==> config.mk <==
export PLATFORM = asap7
export DESIGN_NAME = instr_sequencer
export DESIGN_NICKNAME = d
export VERILOG_FILES = /design/src/rtl/instr_sequencer.sv
export SDC_FILE = /design/constraint.sdc
export NUM_CORES = 1
export LEC_CHECK = 0
export BUFFER_PORTS_ARGS = -buffer_cell BUFx2_ASAP7_75t_R
export CORE_MARGIN = 0.75
export CORE_UTILIZATION = 59
export CORNER = TC
export DETAILED_ROUTE_END_ITERATION = 6
export PLACE_DENSITY = 0.87
export SYNTH_ARGS = -nofsm -noshare
export SYNTH_HDL_FRONTEND = slang
export SYNTH_SLANG_ARGS = --single-unit
==> constraint.sdc <==
# times in ps, capacitances in fF
create_clock -name clk -period 630 [get_ports clk]
set_input_delay 63 -clock clk [delete_from_list [all_inputs] [get_ports clk]]
set_output_delay 63 -clock clk [all_outputs]
set_load 3 [all_outputs]
==> src/rtl/instr_sequencer.sv <==
// Multi-cycle FETCH/DECODE/EXEC/MEM/WB sequencer for the CPU datapath.
// Handshakes with imem, dmem and multiplier; sticky FAULT on timeout.
module instr_sequencer #(
    parameter int TIMEOUT = 15,
    parameter int TO_W    = 4,
    parameter int CNT_W   = 16
) (
    input  logic             clk,
    input  logic             rst_n,
    input  logic             run,
    input  logic [3:0]       OP,
    input  logic             jump,
    input  logic             branch,
    input  logic             WriteMem,
    input  logic             WriteReg,
    input  logic             MemToReg,
    input  logic             WrFlag,
    input  logic             imem_ack,
    input  logic             dmem_ack,
    input  logic             mul_done,
    output logic             imem_req,
    output logic             ir_load,
    output logic             dmem_req,
    output logic             dmem_we,
    output logic             mul_start,
    output logic             reg_we,
    output logic             flag_we,
    output logic             pc_load,
    output logic [1:0]       pc_sel,
    output logic             busy,
    output logic             fault,
    output logic [2:0]       state,
    output logic [CNT_W-1:0] instr_cnt
);

    localparam logic [2:0] S_IDLE   = 3'd0;
    localparam logic [2:0] S_FETCH  = 3'd1;
    localparam logic [2:0] S_DECODE = 3'd2;
    localparam logic [2:0] S_EXEC   = 3'd3;
    localparam logic [2:0] S_MEM    = 3'd4;
    localparam logic [2:0] S_WB     = 3'd5;
    localparam logic [2:0] S_FAULT  = 3'd7;

    localparam logic [TO_W-1:0] TO_LAST = TO_W'(TIMEOUT - 1);

    logic [2:0]       state_q, state_d;
    logic [TO_W-1:0]  wait_q, wait_d;
    logic [CNT_W-1:0] cnt_q, cnt_d;
    logic [3:0]       op_q, op_d;
    logic             wm_q, wm_d;
    logic             wr_q, wr_d;
    logic             mtr_q, mtr_d;
    logic             wf_q, wf_d;
    logic             awaiting, got_ack, finish;
    logic             is_mul, is_jmp, is_br, is_mem;

    // jump is redundant with the opcode decode of 0111
    logic unused_jump;
    assign unused_jump = jump;

    assign is_mul = (op_q == 4'b1111);
    assign is_jmp = (op_q == 4'b0111);
    assign is_br  = (op_q == 4'b1101) || (op_q == 4'b1110);
    assign is_mem = (op_q == 4'b1011) || (op_q == 4'b1100);

    always_comb begin
        state_d   = state_q;
        wait_d    = '0;
        cnt_d     = cnt_q;
        awaiting  = 1'b0;
        got_ack   = 1'b0;
        finish    = 1'b0;
        imem_req  = 1'b0;
        ir_load   = 1'b0;
        dmem_req  = 1'b0;
        dmem_we   = 1'b0;
        mul_start = 1'b0;
        reg_we    = 1'b0;
        flag_we   = 1'b0;
        pc_load   = 1'b0;
        pc_sel    = 2'b00;
        fault     = 1'b0;
        unique case (state_q)
            S_IDLE: begin
                if (run) state_d = S_FETCH;
            end
            S_FETCH: begin
                imem_req = 1'b1;
                awaiting = 1'b1;
                got_ack  = imem_ack;
                if (imem_ack) begin
                    ir_load = 1'b1;
                    state_d = S_DECODE;
                end
            end
            S_DECODE: state_d = S_EXEC;
            S_EXEC: begin
                if (is_mul) begin
                    // counter is zero only in the first EXEC cycle
                    mul_start = (wait_q == '0);
                    awaiting  = 1'b1;
                    got_ack   = mul_done;
                    if (mul_done) state_d = S_WB;
                end else if (is_jmp) begin
                    pc_load = 1'b1;
                    pc_sel  = 2'b10;
                    finish  = 1'b1;
                end else if (is_br) begin
                    pc_load = 1'b1;
                    pc_sel  = branch ? 2'b01 : 2'b00;
                    finish  = 1'b1;
                end else if (is_mem) begin
                    state_d = S_MEM;
                end else begin
                    state_d = S_WB;
                end
            end
            S_MEM: begin
                dmem_req = 1'b1;
                dmem_we  = wm_q;
                awaiting = 1'b1;
                got_ack  = dmem_ack;
                if (dmem_ack) begin
                    if (mtr_q) begin
                        state_d = S_WB;
                    end else begin
                        pc_load = 1'b1;
                        finish  = 1'b1;
                    end
                end
            end
            S_WB: begin
                reg_we  = wr_q;
                flag_we = wf_q;
                pc_load = 1'b1;
                finish  = 1'b1;
            end
            S_FAULT: fault = 1'b1;
            default: state_d = S_FAULT;
        endcase
        if (awaiting && !got_ack) begin
            if (wait_q == TO_LAST) state_d = S_FAULT;
            else                   wait_d  = wait_q + 1'b1;
        end
        if (finish) begin
            cnt_d   = cnt_q + 1'b1;
            state_d = run ? S_FETCH : S_IDLE;
        end
    end

    always_comb begin
        op_d  = op_q;
        wm_d  = wm_q;
        wr_d  = wr_q;
        mtr_d = mtr_q;
        wf_d  = wf_q;
        if (state_q == S_DECODE) begin
            op_d  = OP;
            wm_d  = WriteMem;
            wr_d  = WriteReg;
            mtr_d = MemToReg;
            wf_d  = WrFlag;
        end
    end

    always_ff @(posedge clk or negedge rst_n) begin
        if (!rst_n) begin
            state_q <= S_IDLE;
            wait_q  <= '0;
            cnt_q   <= '0;
            op_q    <= '0;
            wm_q    <= 1'b0;
            wr_q    <= 1'b0;
            mtr_q   <= 1'b0;
            wf_q    <= 1'b0;
        end else begin
            state_q <= state_d;
            wait_q  <= wait_d;
            cnt_q   <= cnt_d;
            op_q    <= op_d;
            wm_q    <= wm_d;
            wr_q    <= wr_d;
            mtr_q   <= mtr_d;
            wf_q    <= wf_d;
        end
    end

    assign busy      = (state_q != S_IDLE) && (state_q != S_FAULT);
    assign state     = state_q;
    assign instr_cnt = cnt_q;

endmodule

==> results.py, run 1 <==
metrics = {
    "clock_network": {
        "cts_resized": 0,
        "worstSkewPairLatency_ps": 51,
        "cts_buffers": 5,
        "ctsHtreeMaxLevel": 2,
        "clk_path_buf_depth": 2,
        "cts_setup_buffers": 0,
        "cts_root_buf": "BUFx2",
        "hold_buffers": 0,
        "cts_tree": "done",
        "clock_sinks": 31,
        "path_clk_slew_ps": 31,
    },
    "flow_run": {
        "maxCapViolCount": 0,
    },
    "worst_setup_path": {
        "endpoint_kind": "output port",
        "required_ps": 567,
        "worst-r2r-setup-slack_ps": 202,
        "crit_arrival_ps": 445,
        "start_kind": "register",
        "cp_max_fo": 20,
        "r2r_start": "state[1]",
        "critPathKind": "register to output port",
        "reg2reg_depth": 5,
        "endpoint": "pc_load",
        "regToRegEndpoint": "instr_cnt[9]",
        "worstSetupStartpoint": "state[2]",
    },
    "synth": {
        "avgSynthCellArea_um2": 0.145,
        "synth_commonest_cells": "DFFASRHQNx1, INVx1, NOR2x1",
        "yosysMostFrequentCell": "DFFASRHQNx1",
        "ys_seq_elements": 31,
        "ys_top_cells_by_area": "DFFASRHQNx1, XNOR2x2, INVx1, NOR2x1, OR3x1",
        "yosysSeqAreaShare_pct": 45.4,
        "synth.cell_area_um2": 25.9,
        "post-synth-top-area-fraction_pct": 45.4,
        "synthFlopType": "DFFASRHQNx1",
        "syn_inst": 179,
        "yosysWarnings": 1,
        "async_flop_share_pct": 100,
        "synth_cell_type_count": 30,
        "synth.largest_area_cell": "DFFASRHQNx1",
    },
    "grt": {
        "grt_pass1_wl_um": 751,
        "grt_use_total_pct": 8.79,
        "grt_max_degree": 32,
        "gr-total-overflow": 0,
        "grt_pass1_vias": 1783,
    },
    "placed_design": {
        "gp_congestion": 0.512,
        "numPortBuffers": 45,
        "dpl.hpwl_um": 333,
        "placed_area_um2": 31.2,
    },
    "timing": {
        "worst_pin_slew_ps": 218,
        "fin_crit_ps": 508,
        "whs_ps": 27.3,
        "clock.fmax_mhz": 1970,
        "finalHoldViolations": 0,
        "min_period_over_period_pct": 80.6,
        "clock_skew_ps": 4.40,
        "final_max_slew_viol_count": 0,
        "maxSlewHeadroom_pct": 31.8,
        "setup-tns-final_ps": 0,
        "rsz0062_at_grt": "false",
        "setup_viol": 0,
    },
    "detailed_routing": {
        "vias": 1872,
        "drcViolationCount": 0,
        "drt-initial-drc-count": 35,
        "dr.pass1.iters": 2,
        "viasPerCell": 6.22,
        "wl_um": 429,
        "ant_nets": 0,
        "wire_per_inst_um": 1.43,
    },
    "cells_and_area": {
        "final_cell_area_um2": 31.9,
        "areaGrowthSynthToFinish_pct": 23.3,
        "diodes": 0,
        "final.fill_count": 236,
        "fin_nets": 268,
        "layout-drive-gt1-share_pct": 36.4,
    },
    "floorplan": {
        "start_util_pct": 60.7,
        "pin_count": 47,
        "core-area_um2": 42.7,
        "std_cell_rows": 24,
        "dieArea_um2": 66.0,
        "die_h_um": 8.12,
        "fp.dieW_um": 8.12,
    },
    "status": {
        "status": "finished clean",
    },
    "power_and_ir_drop": {
        "leakage_nw": 22.2,
        "powerDensity_mw_per_mm2": 8900,
        "peakVddDrop_mv": 1.90,
        "p_total_w": 0.000284,
    },
    "min_path": {
        "hold_path.class": "input port to async pin",
    },
}
per-layer routing:
| layer | routed length (um) | vias to the layer above | track usage [%] |
|---|---|---|---|
| M7 | 0 | - | 0 |
| M5 | 26 | 0 | 3.95 |
| M3 | 204 | 131 | 16.7 |
| M1 | - | 715 | - |
| M2 | 155 | 993 | 19.5 |
| M4 | 42 | 33 | 3.13 |
| M6 | 0 | 0 | 0 |
per-stage QoR:
| stage | cells | util (%) | setup slack [ps] |
|---|---|---|---|
| detailed placement | 293 | 73.1 | 181 |
| CTS | 301 | 74.8 | 120 |
| finish | 301 | 74.8 | 122 |
| global route | 301 | 74.8 | 97.5 |
| global placement | 293 | 73.1 | 184 |
| floorplan | 209 | - | 315 |
where the power goes:
part / switching [W] / internal, W
clock: 0.0000205 / 0.0000170
sequential: 0.0000292 / 0.0000756
combinational: 0.0000722 / 0.0000697
cell usage in the layout, fill, tap and decap left out, drive strengths merged:
cell type	netlist	routed
AND5	1	1
INV	29	30
AOI21	1	1
AO21	7	7
OR4	10	10
OA211	2	2
OR3	12	12
OAI21	6	6
XOR2	3	3
OA31	3	3
AND4	6	6
AO222	1	1
OR2	1	1
AND2	8	8
DFFASRHQN	31	31
AND3	9	9
OA21	5	5
OR5	4	4
NAND2	2	2
NOR2	13	13
TIEHI	1	31
BUF	9	52
AOI211	2	2
XNOR2	12	12
MAJ	1	1
kinds of logic after synthesis:
family,synth area share [%]
buffers and inverters,7.60
other,0.169
AO/OA/AOI/OAI,13.0
AND/OR/NAND/NOR,24.0
adder cells (fa/ha/maj),0.507
flip-flops,45.4
XOR/XNOR,9.40
critical path, cell delays in order, from the launching register on:
cell	delay, ps
DFFASRHQNx1	104
INVx1	55
OA211x2	59
AOI211x1	99
INVx1	37
BUFx2	36
sequential cells by signal, summed over array words and instances (netlist names):
register	cells
wf_q	1
wr_q	1
wm_q	1
instr_cnt	16
mtr_q	1
state	3
op_q	4
wait_q	4
worst min path at each step:
stage	from	slack (ps)	end	cells after the start
2_1_floorplan	rst_n	42	instr_cnt[0]	0
3_3_place_gp	instr_cnt[15]	65	instr_cnt[15]	2
3_5_place_dp	instr_cnt[15]	66	instr_cnt[15]	2
4_1_cts	WriteMem	27	wm_q	2
5_1_grt	WriteMem	25	wm_q	2
6_report	rst_n	27	instr_cnt[2]	1
final cells by class:
| cell class | instances | area [um2] | area share (%) |
|---|---|---|---|
| Clock buffer | 7 | 0.642 | 2.01 |
| Clock inverter | 1 | 0.0875 | 0.274 |
| Inverter | 29 | 1.28 | 4.02 |
| Multi-Input combinational cell | 109 | 12.1 | 38.0 |
| Sequential cell | 31 | 11.8 | 36.8 |
| Tap cell | 48 | 1.40 | 4.38 |
| Tie cell | 31 | 1.36 | 4.25 |
| Timing Repair Buffer | 45 | 3.28 | 10.3 |
Power figures use the tool's default switching activity.
==> run 2: changes to the inputs <==
- CORE_UTILIZATION: 59 -> 54
- PLACE_DENSITY: 0.87 -> 0.81
- clock period: 630 -> 485 ps (I/O delays scaled with it)
==> results.py, run 2 (synthesis gave the netlist of run 1 again) <==
metrics = {
    "clock_network": {
        "clk_path_buf_depth": 2,
        "cts_resized": 0,
        "cts_tree": "done",
        "cts_root_buf": "BUFx2",
        "worstSkewPairLatency_ps": 50,
        "cts_buffers": 5,
        "clock_sinks": 31,
        "cts_setup_buffers": 0,
        "ctsHtreeMaxLevel": 2,
        "path_clk_slew_ps": 30,
        "hold_buffers": 0,
    },
    "status": {
        "status": "finished clean",
    },
    "power_and_ir_drop": {
        "leakage_nw": 22.6,
        "powerDensity_mw_per_mm2": 11600,
        "peakVddDrop_mv": 2.33,
        "p_total_w": 0.000375,
    },
    "worst_setup_path": {
        "required_ps": 437,
        "start_kind": "register",
        "crit_arrival_ps": 376,
        "crit_buf_inv": 4,
        "cp_top_family": "buffers and inverters",
        "reg2reg_depth": 6,
        "critPathKind": "register to output port",
        "worst-r2r-setup-slack_ps": 131,
        "endpoint_kind": "output port",
        "crit_chain": "INVx1 > OA211x2 > AOI211x1 > BUFx3 > INVx1 > BUFx2",
        "cp_max_fo": 20,
        "r2r_start": "state[2]",
        "crit_path_top_delay_cell": "DFFASRHQNx1",
        "crit_top_cell": "INVx1",
        "slowest_delay_ps": 104,
        "regToRegEndpoint": "instr_cnt[6]",
    },
    "placed_design": {
        "gp_congestion": 0.517,
        "dpl.hpwl_um": 341,
        "numPortBuffers": 45,
    },
    "timing": {
        "whs_ps": 13.3,
        "rsz0062_at_grt": "false",
        "fin_crit_ps": 424,
        "worst_pin_slew_ps": 136,
        "maxSlewHeadroom_pct": 57.5,
        "final_max_slew_viol_count": 0,
        "clock.fmax_mhz": 2360,
        "finalHoldViolations": 0,
        "min_period_over_period_pct": 87.4,
        "setup-tns-final_ps": 0,
        "setup_viol": 0,
        "clock_skew_ps": 4.43,
    },
    "detailed_routing": {
        "dr.max_layer_used": "M5",
        "wl_m2_um": 164,
        "ant_nets": 0,
        "dr.pass1.iters": 2,
        "wire_per_inst_um": 1.45,
        "viasPerCell": 6.10,
        "vias": 1862,
        "drcViolationCount": 0,
        "wl_um": 443,
        "wl_m4_um": 43,
        "drt-initial-drc-count": 43,
        "routed-wl-m3_um": 207,
    },
    "grt": {
        "grt_pass1_wl_um": 746,
        "grt_use_total_pct": 8.35,
        "grt_pass1_vias": 1773,
        "grt_max_degree": 32,
        "gr-total-overflow": 0,
    },
    "floorplan": {
        "start_util_pct": 55.5,
        "pin_count": 47,
        "core-area_um2": 46.7,
        "fp.dieW_um": 8.42,
        "dieArea_um2": 71.0,
        "die_h_um": 8.42,
        "std_cell_rows": 25,
    },
    "cells_and_area": {
        "layout-drive-gt1-share_pct": 36.9,
        "areaGrowthSynthToFinish_pct": 24.6,
        "layout_commonest_cell": "BUFx2",
        "largest_register_ffs": 16,
        "final_cell_mix": "BUFx2, DFFASRHQNx1, TIEHIx1",
        "fin_nets": 270,
        "diodes": 0,
    },
    "min_path": {
        "hold-path-cell-count": 2,
        "min-delay-start": "WriteMem",
        "whs_endpoint": "wm_q",
        "hold_path.class": "input port to register",
    },
    "flow_run": {
        "maxCapViolCount": 0,
    },
}
## run 2: cell count changes in the layout (fill, tap and decap cells not counted)
cell,before,now
INVx4,1,0
INVx3,0,1
BUFx8,0,1
BUFx2,51,50
BUFx3,0,2
## run 2: per-stage QoR
step                cells  setup slack, ps  util, %  cell area (um2)
global placement      297              122     67.4             31.4
global route          305             36.9     69.1             32.3
detailed placement    297              122     67.4             31.4
finish                305             60.9     69.1             32.3
floorplan             209              170        -             27.2
CTS                   305             59.6     69.1             32.3
## run 2: final cells by class
type | instances | area, um2
clock buffer | 7 | 0.744
sequential | 31 | 11.8
fill | 263 | 14.4
timing repair buffer | 47 | 3.46
tap | 50 | 1.46
inverter | 29 | 1.28
tie | 31 | 1.36
multi-input combinational | 109 | 12.1
clock inverter | 1 | 0.0729
## run 2: report_power, final
group / switching [W] / total (W) / internal, W
logic: 0.0000979 / 0.000190 / 0.0000925
clock network: 0.0000260 / 0.0000528 / 0.0000267
registers: 0.0000340 / 0.000132 / 0.0000982
## run 2: worst max path at each step
stage	start	depth (start not counted)	end
floorplan	instr_cnt[1]	5	instr_cnt[15]
global placement	state[2]	6	pc_load
detailed placement	state[2]	6	pc_load
CTS	state[2]	6	pc_load
global route	state[2]	6	pc_load
finish	state[2]	6	pc_load
## run 2: routing by layer
layer	vias to the layer above	GRT usage [%]
M7	-	0
M4	33	2.88
M3	107	15.8
M6	0	0
M2	1004	18.9
M1	718	-
M5	0	3.60
